File: config.mk
export PLATFORM = asap7
export DESIGN_NAME = can_bit_destuffer
export DESIGN_NICKNAME = d
export VERILOG_FILES = /design/src/rtl/can_bit_destuffer.sv
export SDC_FILE = /design/constraint.sdc
export NUM_CORES = 1
export LEC_CHECK = 0
export BUFFER_PORTS_ARGS = -buffer_cell BUFx4_ASAP7_75t_R
export CAP_MARGIN = 40
export CORE_UTILIZATION = 47
export CORNER = TC
export CTS_BUF_LIST = BUFx4_ASAP7_75t_R
export DETAILED_ROUTE_END_ITERATION = 12
export PLACE_DENSITY = 0.67
export SLEW_MARGIN = 20
export SYNTH_ARGS = -nofsm -noshare
export SYNTH_HDL_FRONTEND = slang
export SYNTH_SLANG_ARGS = --single-unit
File: constraint.sdc
# times in ps, capacitances in fF
create_clock -name clk -period 470 [get_ports clk]
set_input_delay 70.5 -clock clk [delete_from_list [all_inputs] [get_ports clk]]
set_output_delay 70.5 -clock clk [all_outputs]
set_load 3 [all_outputs]
File: src/rtl/can_bit_destuffer.sv
`default_nettype none
// ============================================================================
// Module   : can_bit_destuffer
// Brief    : CAN receive-path bit de-stuffer (dynamic and fixed/FD-CRC modes)
// Revision : 1.0 - initial release
// ============================================================================
module can_bit_destuffer #(
    parameter int RUN_LEN   = 5,
    parameter int FIXED_LEN = 4,
    parameter int CNT_W     = 3
) (
    input  logic             clk,
    input  logic             rst,
    input  logic             i_bit_in,
    input  logic             i_bit_valid,
    input  logic             i_frame_start,
    input  logic             i_stuff_en,
    input  logic             i_fixed_mode,
    output logic             o_bit_out,
    output logic             o_bit_out_valid,
    output logic             o_stuff_drop,
    output logic             o_error_stuff,
    output logic [CNT_W-1:0] o_stuff_count
);

    localparam logic [3:0] c_RUN_LEN   = 4'(RUN_LEN);
    localparam logic [3:0] c_FIXED_LEN = 4'(FIXED_LEN);

    // ST_FIRST: init=0, ST_DATA: init=1/skip=0, ST_SKIP: skip=1
    typedef enum logic [1:0] {
        ST_FIRST = 2'd0,
        ST_DATA  = 2'd1,
        ST_SKIP  = 2'd2
    } state_t;

    state_t           r_state;
    state_t           w_state_cur;
    state_t           w_state_nxt;
    logic             r_last_bit;
    logic [3:0]       r_run;
    logic [3:0]       w_run_cur;
    logic [3:0]       w_run_inc;
    logic [3:0]       w_run_nxt;
    logic [3:0]       r_fcnt;
    logic [3:0]       w_fcnt_cur;
    logic [3:0]       w_fcnt_nxt;
    logic             r_fixed_d;
    logic             w_fixed_d_cur;
    logic             w_fixed_d_nxt;
    logic [CNT_W-1:0] r_stuff_count;
    logic [CNT_W-1:0] w_cnt_cur;
    logic [CNT_W-1:0] w_cnt_nxt;
    logic             r_bit_out;
    logic             w_bit_out_nxt;
    logic             r_bit_out_valid;
    logic             r_stuff_drop;
    logic             r_error_stuff;
    logic             w_fwd;
    logic             w_drop;
    logic             w_err;

    // frame_start clears per-frame state before the same-cycle bit is processed
    always_comb begin
        w_state_cur   = i_frame_start ? ST_FIRST : r_state;
        w_run_cur     = i_frame_start ? 4'd0     : r_run;
        w_fcnt_cur    = i_frame_start ? 4'd0     : r_fcnt;
        w_fixed_d_cur = i_frame_start ? 1'b0     : r_fixed_d;
        w_cnt_cur     = i_frame_start ? '0       : r_stuff_count;
        w_run_inc     = (i_bit_in == r_last_bit) ? (w_run_cur + 4'd1) : 4'd1;
    end

    always_comb begin
        w_state_nxt   = w_state_cur;
        w_run_nxt     = w_run_cur;
        w_fcnt_nxt    = w_fcnt_cur;
        w_fixed_d_nxt = w_fixed_d_cur;
        w_cnt_nxt     = w_cnt_cur;
        w_fwd         = 1'b0;
        w_drop        = 1'b0;
        w_err         = 1'b0;

        if (i_bit_valid) begin
            w_fixed_d_nxt = i_stuff_en & i_fixed_mode;

            if (!i_stuff_en) begin
                w_fwd       = 1'b1;
                w_run_nxt   = 4'd1;
                w_state_nxt = ST_DATA;
                w_fcnt_nxt  = 4'd0;
            end else if (i_fixed_mode) begin
                w_run_nxt = 4'd0;
                if (w_state_cur == ST_SKIP) begin
                    w_state_nxt = ST_DATA;
                end
                // Entry into fixed mode always starts with a stuff bit
                if (!w_fixed_d_cur || (w_fcnt_cur == c_FIXED_LEN)) begin
                    w_fcnt_nxt = 4'd0;
                    if (i_bit_in != r_last_bit) begin
                        w_drop = 1'b1;
                    end else begin
                        w_err = 1'b1;
                    end
                end else begin
                    w_fwd      = 1'b1;
                    w_fcnt_nxt = w_fcnt_cur + 4'd1;
                end
            end else begin
                w_fcnt_nxt = 4'd0;
                case (w_state_cur)
                    ST_SKIP: begin
                        if (i_bit_in != r_last_bit) begin
                            w_drop      = 1'b1;
                            w_cnt_nxt   = w_cnt_cur + CNT_W'(1);
                            w_run_nxt   = 4'd1;
                            w_state_nxt = ST_DATA;
                        end else begin
                            w_err       = 1'b1;
                            w_run_nxt   = 4'd0;
                            w_state_nxt = ST_FIRST;
                        end
                    end
                    ST_DATA: begin
                        w_fwd       = 1'b1;
                        w_run_nxt   = w_run_inc;
                        w_state_nxt = (w_run_inc == c_RUN_LEN) ? ST_SKIP : ST_DATA;
                    end
                    default: begin
                        w_fwd       = 1'b1;
                        w_run_nxt   = 4'd1;
                        w_state_nxt = ST_DATA;
                    end
                endcase
            end
        end

        w_bit_out_nxt = w_fwd ? i_bit_in : r_bit_out;
    end

    always_ff @(posedge clk or posedge rst) begin
        if (rst) begin
            r_state         <= ST_FIRST;
            r_last_bit      <= 1'b1;
            r_run           <= 4'd0;
            r_fcnt          <= 4'd0;
            r_fixed_d       <= 1'b0;
            r_stuff_count   <= '0;
            r_bit_out       <= 1'b0;
            r_bit_out_valid <= 1'b0;
            r_stuff_drop    <= 1'b0;
            r_error_stuff   <= 1'b0;
        end else begin
            if (i_bit_valid) begin
                r_last_bit <= i_bit_in;
            end
            r_state         <= w_state_nxt;
            r_run           <= w_run_nxt;
            r_fcnt          <= w_fcnt_nxt;
            r_fixed_d       <= w_fixed_d_nxt;
            r_stuff_count   <= w_cnt_nxt;
            r_bit_out       <= w_bit_out_nxt;
            r_bit_out_valid <= w_fwd;
            r_stuff_drop    <= w_drop;
            r_error_stuff   <= w_err;
        end
    end

    assign o_bit_out       = r_bit_out;
    assign o_bit_out_valid = r_bit_out_valid;
    assign o_stuff_drop    = r_stuff_drop;
    assign o_error_stuff   = r_error_stuff;
    assign o_stuff_count   = r_stuff_count;

endmodule
`default_nettype wire

* After elaboration in Yosys (flattened, before gate mapping)
Cells that the tools add are included.
** Word-level totals
- Output and inout bits :: 7
- Memory bits (read-only) :: 0
- Bits in latches :: 0
- Word-level logic and storage cells :: 67
- Register bits :: 19
- Memories kept :: 0
- Bits of input ports :: 7
- Memory bits (writable) :: 0
** Operators by class
- Add/subtract/negate cells :: 3
- $mul :: 0
- Divide/modulo/power cells :: 0
- Magnitude comparators :: 0
- Reduce and logical (&&, ||, !) cells :: 2
- Equal/unequal tests :: 6
- Bitwise logic cells :: 1
- Multiplexer cells :: 45
- Shift operators :: 0
** Operator list (number)
- $mux W4 :: 10
- $mux W1 :: 21
- $mux W3 :: 6
- $mux W2 :: 6
- $add A4 B1 Y4 const B :: 2
- $eq A4 B3 Y1 const B :: 2
- $pmux W4 S2 :: 1
- $pmux W2 S2 :: 1
- $add A3 B1 Y3 const B :: 1
- $eq A2 B1 Y1 const B :: 1
- $eq A2 B2 Y1 const B :: 1
- $and A1 B1 Y1 :: 1
- $eq A1 B1 Y1 :: 1
- $logic_not A1 Y1 :: 1
- $logic_or A1 B1 Y1 :: 1
- $ne A1 B1 Y1 :: 1

* Logic depth before layout (Yosys ltp)
Gate-level depths: netlist (run 1).
- Depth in word-level cells :: 9
- Gate-level depth with buffers :: 6
- Depth with buffers taken out :: 5

* Least setup slack after synthesis (run 1)
No wires, ideal clock.
- Path kind :: in2reg
- From :: input port i_bit_valid
- To :: register r_state[1]
- Stages :: 5
- Path slack :: 219.7 ps
- Buffers on the path :: 0
- Required time :: 447.3 ps
- Library setup time :: 22.7 ps
- Data arrival time :: 227.6 ps
- Path through :: NAND2x2 -> OR3x1 -> OR4x2 -> OR5x1 -> OAI21x1
** On the way
- Longest elaborated chain between the ends :: 1
** RTL lines
- start: declaration :: RTL line 15 : input logic i_bit_valid,
- $mux W2 :: RTL line 82 : if (i_bit_valid) begin
- named net w_state_nxt[1] :: RTL line 38 : state_t w_state_nxt;
- end signal: assignment :: RTL line 155 : r_state <= w_state_nxt;
- end: declaration :: RTL line 36 : state_t r_state;
The timed path passes the listed nets, and every way through them passes these cells.
A chain may end at the register's enable or synchronous reset.

* Worst setup path after layout (run 1)
- From :: register r_state[1]
- To :: register r_stuff_count[2] (netlist: o_stuff_count[2])
** On the way
- Longest elaborated chain between the ends :: 6
** RTL lines
- $mux W2 :: RTL line 64 : w_state_cur = i_frame_start ? ST_FIRST : r_state;
- $eq A2 B2 Y1 :: RTL line 109 : case (w_state_cur)
- $mux W3 :: RTL line 109
- $mux W3 :: RTL line 90 : end else if (i_fixed_mode) begin
- $mux W3 :: RTL line 85 : if (!i_stuff_en) begin
- $mux W3 :: RTL line 82
- named net w_cnt_nxt[2] :: RTL line 52 : logic [CNT_W-1:0] w_cnt_nxt;
- end signal: assignment :: RTL line 159 : r_stuff_count <= w_cnt_nxt;
- end: declaration :: RTL line 50 : logic [CNT_W-1:0] r_stuff_count;
The timed path passes the listed nets, and every way through them passes these cells.

==> flow_metrics.tcl, run 1 <==
set metrics [dict create \
    finalCriticalPeriod_ps 262 \
    p_comb_share_pct 20.3 \
    htreeDepth 1 \
    status "finished, final reports clean" \
    rr_endpoint "o_stuff_count[2]" \
    clkPwrFrac_pct 37.6 \
    place_congestion 0.467 \
    drt_pass1_iterations 2 \
    die_h_um 7.87 \
    cts_inserted_buffers 3 \
    m3_usage_pct 12.3 \
    ir_drop_v 0.00335 \
    start_util_pct 49.0 \
    synth_fa_ha_area_share_pct 0 \
    startpoint_type "flop" \
    hold_viol 0 \
    dieArea_um2 62.0 \
    grt_max_degree 20 \
    syn-cell-area_um2 16.2 \
    hold_path_end "o_error_stuff" \
    ys_ff_latch 19 \
    io_pins 14 \
    m2_usage_pct 13.5 \
    synth_xor_area_share_pct 4.05 \
    synth_compound_area_share_pct 17.6 \
    cts_resized 0 \
    rsz0062_at_grt "no" \
    startpoint "r_state[1]" \
    path_class "reg -> reg" \
    grt_pass1_vias 1081 \
    drive_above_1_share_pct 27.8 \
    area_growth_pct 21.8 \
    yosysWarnings 1 \
    num_antenna_cells 0 \
    via_per_inst 5.84 \
    clockBufferDepth 2 \
    whs_path_depth 2 \
    synth_comb_area_leader "simple AND/OR/NAND/NOR gates" \
    power_frac_seq_pct 42.1 \
    rows 21 \
    regArea_um2 7.20 \
    crit_path_end_kind "flop" \
    grt.busiest_layer "M2" \
    cap_violations 0 \
    port_buffers 13 \
    fin_util_pct 59.7 \
    synth.distinct_cells 30 \
    min_from "i_stuff_en" \
    grt_pass1_wl_um 464 \
    p_total_w 0.0000791 \
    dp_hpwl_um 214 \
    slew_headroom_pct 49.4 \
    switchingPower_w 0.0000252 \
    mostFrequentLayoutCells "INVx1, DFFASRHQNx1, TIEHIx1" \
    vias 1128 \
    ys_seq_area_share_pct 44.4 \
    fin_skew_ps 2.95 \
    cts_setup_buffers 0 \
    grtUsageTotal_pct 5.98 \
    p_int_w 0.0000539 \
    r2r_slack_ps 208 \
    syn-mean-instance-area_um2 0.136 \
    cts_tree "done" \
    fp.dieW_um 7.87 \
    drc 0 \
    cp_max_fo 5 \
    p_sw_share_pct 31.8 \
    hold_buffers 0 \
    required_ps 505 \
    worstMarginPinSlew_ps 162 \
    core_area_um2 33.1 \
    power.density_nw_per_um2 4010 \
    hp-class "in -> reg" \
    root_buffer "BUFx4" \
    crit-reg2reg-launch "r_state[1]" \
    setup_viol 0 \
    final_common_cell "INVx1" \
    pre_cts_ws_ps 174 \
    design_area_um2 19.7 \
    r2r_cells 5 \
    cts_sinks 19 \
    clock_latency_ps 51 \
    layout_setup_ws_ps 208 \
    grt_remaining_overflow 0 \
    wl_per_cell_um 1.44 \
    drt_iter0_drc 18 \
    finalCritPeriodShare_pct 55.8 \
    finalWirelength_um 277 \
    arrival_ps 297 \
    slew_viol_final 0 \
    multi_input_area_um2 7.83 \
    fillers 186 \
    leakage_nw 13.6 \
    grtUsagem4_pct 1.74 \
    cts.clk_slew.worst_paths_ps 22 \
    final_antenna_net_count 0 \
    detailed_place.area_um2 19.3 \
    fmax_ghz 3.81 \
    fin_setup_tns_ps 0 \
    synth-simple-area-share_pct 26.6 \
    netlist_instances 119 \
    layout.nets 159 \
]
layout make-up:
class	count	area share (%)
timing repair buffer	13	6.72
tap	42	6.20
clock buffer	4	2.07
tie	19	4.21
sequential	19	36.5
inverter	21	4.65
multi-input combinational	75	39.7
cell usage after synthesis:
cell type    instances  share of area [%]
AND2x2               1               0.54
AND3x1               4                2.2
AND3x2               1               0.63
AND4x2               2                1.4
AND5x1               1               0.72
AO21x1               7                3.8
AO32x1               3                2.2
AOI21x1              1               0.72
BUFx2                3                1.3
DFFASRHQNx1         19                 44
INVx1               21                5.7
NAND2x1              4                2.2
NAND2x2              1               0.90
NAND3x1              1               0.99
NOR2x1              12                6.5
NOR3x1               1               0.99
OA211x2              1               0.72
OA21x2              10                6.3
OA22x2               1               0.90
OAI21x1              3                2.2
OAI22x1              1               0.90
OR2x2                2                1.1
OR3x1                8                4.3
OR4x1                1               0.63
OR4x2                3                2.2
OR5x1                2                1.4
TIEHIx1              1               0.27
XNOR2x1              1                1.1
XNOR2x2              2                2.0
XOR2x2               1               0.99
per-stage QoR:
step	hold WS, ps	cells
after floorplan	60.0	137
after global placement	62.6	189
after detailed placement	62.8	189
after CTS	49.9	193
after global routing	49.6	193
final	50.8	193
registers in the layout, indices dropped and copies added, names as in the netlist:
register / count
r_fixed_d: 1
o_stuff_count: 3
o_bit_out_valid: 1
o_bit_out: 1
r_fcnt: 4
o_stuff_drop: 1
r_last_bit: 1
r_state: 2
o_error_stuff: 1
r_run: 4
power by group through the flow:
stage	combinational, W	clock (W)	sequential, W
6_report	0.0000161	0.0000297	0.0000333
5_1_grt	0.0000170	0.0000318	0.0000334
4_1_cts	0.0000161	0.0000304	0.0000333
3_5_place_dp	0.0000161	0	0.0000342
3_3_place_gp	0.0000160	0	0.0000342
2_1_floorplan	0.0000119	0	0.0000339
critical path: stages, from the launching register on:
cell and delay (ps):
DFFASRHQNx1 78, OR2x2 34, OR5x1 56, OR3x1 40, XNOR2x1 14, AND2x2 21
worst max-delay path by stage:
stage / endpoint / slack [ps] / cells after the start
2_1_floorplan: r_state[1] / 220 / 5
3_3_place_gp: r_state[1] / 174 / 6
3_5_place_dp: r_state[1] / 174 / 6
4_1_cts: o_stuff_count[2] / 208 / 5
5_1_grt: o_stuff_count[2] / 204 / 5
6_report: o_stuff_count[2] / 208 / 5
per-layer routing:
metal / share of wire [%] / up-vias / wire length [um]
M1: - / 446 / -
M2: 38 / 626 / 104
M3: 53 / 46 / 146
M4: 7.2 / 10 / 20
M5: 2.2 / 0 / 6
M6: 0 / 0 / 0
M7: 0 / - / 0
cell families (layout without fill, tap and decap cells):
group / count (synthesis) / in the layout
AND/OR/NAND/NOR: 44 / 44
XOR/XNOR: 4 / 4
buffers and inverters: 24 / 38
flip-flops: 19 / 19
AO/OA/AOI/OAI: 27 / 27
other: 1 / 19
(Power assumes the default switching activity.)
==> run 2, diff against run 1 <==
Settings changed: ABC_AREA from default to 1, PLACE_DENSITY 0.67 to 0.69.
Clock period 470 ps to 238 ps, I/O delays scaled along.
==> flow_metrics.tcl, run 2 <==
set metrics [dict create \
    m4_length_um 25 \
    synth_top_cell_area_share_pct 36.5 \
    cts_resized 0 \
    yosys.area.top_type "DFFASRHQNx1" \
    cap_violations 0 \
    fmax_ghz 4.44 \
    grtUsageTotal_pct 6.29 \
    die_h_um 8.48 \
    setup_viol 0 \
    whs_ps 11.4 \
    required_ps 202 \
    place_congestion 0.463 \
    layout_setup_ws_ps 12.7 \
    grt_remaining_overflow 0 \
    slew_viol_final 0 \
    mostFrequentLayoutCells "INVx1, NOR2x1, NAND2x1" \
    cts_tree "done" \
    hp-class "in -> async" \
    grt.busiest_layer "M2" \
    fin_util_pct 59.4 \
    finalCriticalPeriod_ps 225 \
    ir_drop_v 0.00290 \
    core_area_um2 39.9 \
    clockBufferDepth 2 \
    hold_buffers 0 \
    cts.clk_slew.worst_paths_ps 23 \
    rsz0062_at_grt "no" \
    area_growth_pct 20.3 \
    rows 23 \
    cts_inserted_buffers 3 \
    synth_most_common_cell "INVx1" \
    finalWirelength_um 324 \
    ys_top_cells_by_area "DFFASRHQNx1, NAND2x1, NOR2x1" \
    startpoint_type "flop" \
    critical_path.top_delay_family "flip-flops" \
    syn-mean-instance-area_um2 0.132 \
    start_util_pct 49.4 \
    worstPathBufferInverterCount 2 \
    dp_hpwl_um 270 \
    wl_per_cell_um 1.37 \
    async_reset_ff_share_pct 100 \
    via_per_inst 5.36 \
    crit_path_end_kind "output pin" \
    cp_max_fo 3 \
    netlist_instances 149 \
    m3_usage_pct 12.6 \
    htreeDepth 1 \
    cts_sinks 19 \
    port_buffers 13 \
    num_antenna_cells 0 \
    multi_input_area_um2 10.5 \
    ys_ff_latch 19 \
    design_area_um2 23.7 \
    crit_path_top_delay_cell "DFFASRHQNx1" \
    r2r_cells 6 \
    drt_iter0_drc 10 \
    root_buffer "BUFx4" \
    ys_seq_area_share_pct 36.5 \
    final_antenna_net_count 0 \
    synth_commonest_cells "INVx1, NAND2x1, NOR2x1" \
    wl_m2_um 135 \
    detailed_place.area_um2 23.4 \
    grt_pass1_vias 1243 \
    crit_chain "INVx1, BUFx4" \
    leakage_nw 17.2 \
    status "finished, final reports clean" \
    cts_setup_buffers 0 \
    yosysWarnings 1 \
    synthFlopType "DFFASRHQNx1" \
    dieArea_um2 71.8 \
    wl_m3_um 158 \
    grt_pass1_wl_um 554 \
    vias 1264 \
    hold_viol 0 \
    final_common_cell "INVx1" \
    fp.dieW_um 8.48 \
    io_pins 14 \
    pre_cts_ws_ps 7.80 \
    arrival_ps 190 \
    finalCritPeriodShare_pct 94.7 \
    m2_usage_pct 14.9 \
    drt_pass1_iterations 3 \
    worstMarginPinSlew_ps 104 \
    synth.distinct_cells 25 \
    regArea_um2 7.20 \
    grtUsagem4_pct 1.73 \
    drive_above_1_share_pct 23.2 \
    syn-cell-area_um2 19.7 \
    power.density_nw_per_um2 6810 \
    layout.nets 198 \
    fin_skew_ps 2.70 \
    grt_max_degree 14 \
    crit_cells 2 \
    fin_setup_tns_ps 0 \
    clock_latency_ps 52 \
    max_stage_delay_ps 74 \
    drc 0 \
    path_class "reg -> out" \
    slew_headroom_pct 67.6 \
    fillers 232 \
]
run 2: cell count changes after synthesis, sizes merged, moves of 7 or more:
cell / change
AOI21: +7
INV: +8
NAND2: +17
NOR2: +11
OAI21: +8
run 2: through the flow:
stage | power [W] | cells
after floorplan | 0.0000989 | 167
after global placement | 0.000108 | 232
after detailed placement | 0.000108 | 232
after CTS | 0.000163 | 236
after global routing | 0.000167 | 236
final | 0.000161 | 236
run 2: worst register-to-register path, stage by stage (launching register included):
cell	delay (ps)
DFFASRHQNx1	75
INVx1	31
NOR3x2	24
NAND3x1	25
NOR2x1	25
NAND2x1	19
OAI21x1	13
run 2: cell type report:
cell class                 count  area share [%]
sequential                    19            30.4
timing repair buffer          22            8.91
clock buffer                   3            1.29
tap                           46            5.65
inverter                      29            5.78
tie                           19            3.50
multi-input combinational     97            44.3
clock inverter                 1           0.246
run 2: worst paths after layout:
path | startpoint | slack [ps] | end
max | o_stuff_count[1] | 13 | o_stuff_count[1]
min in group clk | i_bit_in | 14 | o_bit_out
max reg2reg | r_state[0] | 23 | o_stuff_count[1]
max in group asynchronous | rst | 159 | r_fcnt[2]
min reg2reg | o_bit_out | 57 | o_bit_out
min | rst | 11 | r_state[0]
run 2: layer usage:
layer  share of wire (%)  up-vias
M6                     0        0
M5                   1.5        0
M7                     0        -
M1                     -      520
M4                   7.7        9
M2                    42      683
M3                    49       52
run 2: power breakdown:
part	leakage [nW]	internal, W	total, W	switching [W]
Combinational	13.9	0.0000150	0.0000413	0.0000263
Clock	0.409	0.0000240	0.0000549	0.0000309
Sequential	2.88	0.0000625	0.0000652	0.00000272
run 2: kinds of logic after synthesis:
kind of cell              count (synthesis)  share of synthesized area (%)
AOI/OAI and AO/OA                        27                           15.7
buffers and inverters                    32                           9.99
xor gates and xnor gates                  4                           3.25
DFF                                      19                           36.5
and+or+nand+nor                          66                           34.3
other                                     1                          0.222
==> run 3, diff against run 2 <==
Settings changed: ABC_AREA 1 to default, PLACE_DENSITY 0.69 to 0.7.
==> flow_metrics.tcl, run 3 (synthesized netlist as in run 1, its figures left out) <==
set metrics [dict create \
    cts_resized 0 \
    drt_pass1_iterations 3 \
    grt_pass1_vias 1251 \
    finalCritPeriodShare_pct 102 \
    violations "setup timing" \
    via_per_inst 5.85 \
    grt_pass1_wl_um 516 \
    p_comb_share_pct 23.5 \
    clkPwrFrac_pct 36.5 \
    cp_max_fo 6 \
    rsz0062_at_grt "yes" \
    num_antenna_cells 0 \
    detailed_place.area_um2 20.9 \
    area_growth_pct 31.5 \
    critical_path.endpoint "r_state[1]" \
    htreeDepth 1 \
    design_area_um2 21.3 \
    cts_sinks 19 \
    clockBufferDepth 2 \
    drt_iter0_drc 34 \
    cts_inserted_buffers 3 \
    fin_util_pct 64.5 \
    grt_remaining_overflow 0 \
    hp-class "in -> async" \
    fillers 185 \
    place_congestion 0.475 \
    clock_latency_ps 51 \
    dieArea_um2 62.0 \
    r2r_slack_ps -4 \
    slew_viol_final 0 \
    rows 21 \
    io_pins 14 \
    startpoint_type "flop" \
    cts_setup_buffers 0 \
    r2r_cells 4 \
    switchingPower_w 0.0000517 \
    layout.nets 177 \
    crit-reg2reg-launch "r_last_bit" \
    p_int_w 0.000111 \
    grtUsageTotal_pct 6.53 \
    worstMarginPinSlew_ps 87.9 \
    power_frac_seq_pct 39.9 \
    ir_drop_v 0.00692 \
    multi_input_area_um2 7.83 \
    root_buffer "BUFx4" \
    regArea_um2 7.20 \
    required_ps 273 \
    status "complete, but fails checks" \
    final_antenna_net_count 0 \
    drive_above_1_share_pct 35.5 \
    port_buffers 13 \
    leakage_nw 16.1 \
    power.density_nw_per_um2 7650 \
    fin_setup_tns_ps -9.42 \
    crit_path_end_kind "flop" \
    cap_violations 0 \
    die_h_um 7.87 \
    start_util_pct 49.0 \
    fp.dieW_um 7.87 \
    finalWirelength_um 293 \
    setup_viol 4 \
    vias 1234 \
    startpoint "r_last_bit" \
    wl_per_cell_um 1.39 \
    drc 0 \
    whs_ps 7.39 \
    cts.clk_slew.worst_paths_ps 22 \
    finalCriticalPeriod_ps 242 \
    arrival_ps 277 \
    slew_headroom_pct 72.5 \
    fmax_ghz 4.13 \
    hold_buffers 0 \
    dp_hpwl_um 236 \
    hold_viol 0 \
    fin_skew_ps 2.47 \
    final_common_cell "INVx1" \
    path_class "reg -> reg" \
    rr_endpoint "r_state[1]" \
    mostFrequentLayoutCells "INVx1, DFFASRHQNx1, TIEHIx1" \
    cts_tree "done" \
    layout_setup_ws_ps -4.27 \
    grt_max_degree 12 \
    p_sw_share_pct 31.7 \
    core_area_um2 33.1 \
]
-- run 3: cell count changes in the layout (fill, tap and decap cells not counted), moves of 3 or more --
| cell | previous run | this run |
|---|---|---|
| NAND2x1 | 21 | 4 |
| BUFx3 | 9 | 18 |
| NOR2x1 | 21 | 12 |
| OAI21x1 | 11 | 3 |
| AOI21x1 | 8 | 1 |
| INVx1 | 28 | 21 |
| NAND3x1 | 7 | 1 |
| OA21x2 | 4 | 10 |
| AO21x1 | 2 | 7 |
| AND2x2 | 4 | 1 |
| AO32x1 | 0 | 3 |
| OR3x1 | 5 | 8 |
| OR4x2 | 0 | 3 |
-- run 3: how the worst min path moves through the flow --
stage                           end  slack (ps)  depth (start not counted)
detailed placement         r_run[2]          64                          1
finish                    r_fcnt[2]           7                          2
floorplan             o_error_stuff          39                          1
global route        o_bit_out_valid           8                          2
global placement           r_run[2]          63                          1
CTS                 o_bit_out_valid           6                          2
-- run 3: layout make-up --
type                            instances  share of cell area (%)
Sequential cell                        19                    33.8
Timing Repair Buffer                   31                    13.6
Multi-Input combinational cell         75                    36.7
Inverter                               21                    4.31
Tap cell                               42                    5.75
Clock buffer                            4                    1.92
Tie cell                               19                    3.90
-- run 3: metal layers --
metal | GRT usage (%) | wire length (um)
M2 | 14.3 | 109
M3 | 14.4 | 152
M4 | 1.60 | 23
M5 | 1.44 | 8
M6 | 0 | 0
M7 | 0 | 0
-- run 3: power by group through the flow --
stage	clock [W]	combinational [W]	sequential, W
after floorplan	0	0.0000235	0.0000670
after global placement	0	0.0000380	0.0000669
after detailed placement	0	0.0000383	0.0000669
after CTS	0.0000608	0.0000384	0.0000651
after global routing	0.0000640	0.0000404	0.0000653
final	0.0000596	0.0000384	0.0000651
-- run 3: metrics by stage --
stage,std cells,power [W],worst slack [ps]
after floorplan,137,0.0000905,-8.72
after global placement,207,0.000105,-5.24
after detailed placement,207,0.000105,-5.98
after CTS,211,0.000164,-3.72
after global routing,211,0.000170,-10.6
final,211,0.000163,-4.27
-- run 3: what timing repair did --
item | 4_1_cts | 5_1_grt
endpoints found under the setup margin | 4 | 6
pin swaps | 3 | 1
cloned | 0 | 0
endpoints found under the hold margin | 0 | 0
-- run 3: critical path, stage by stage (launching register included) --
cell and delay [ps]:
DFFASRHQNx1 69, XNOR2x2 43, OR4x2 54, OR5x1 48, OAI21x1 11
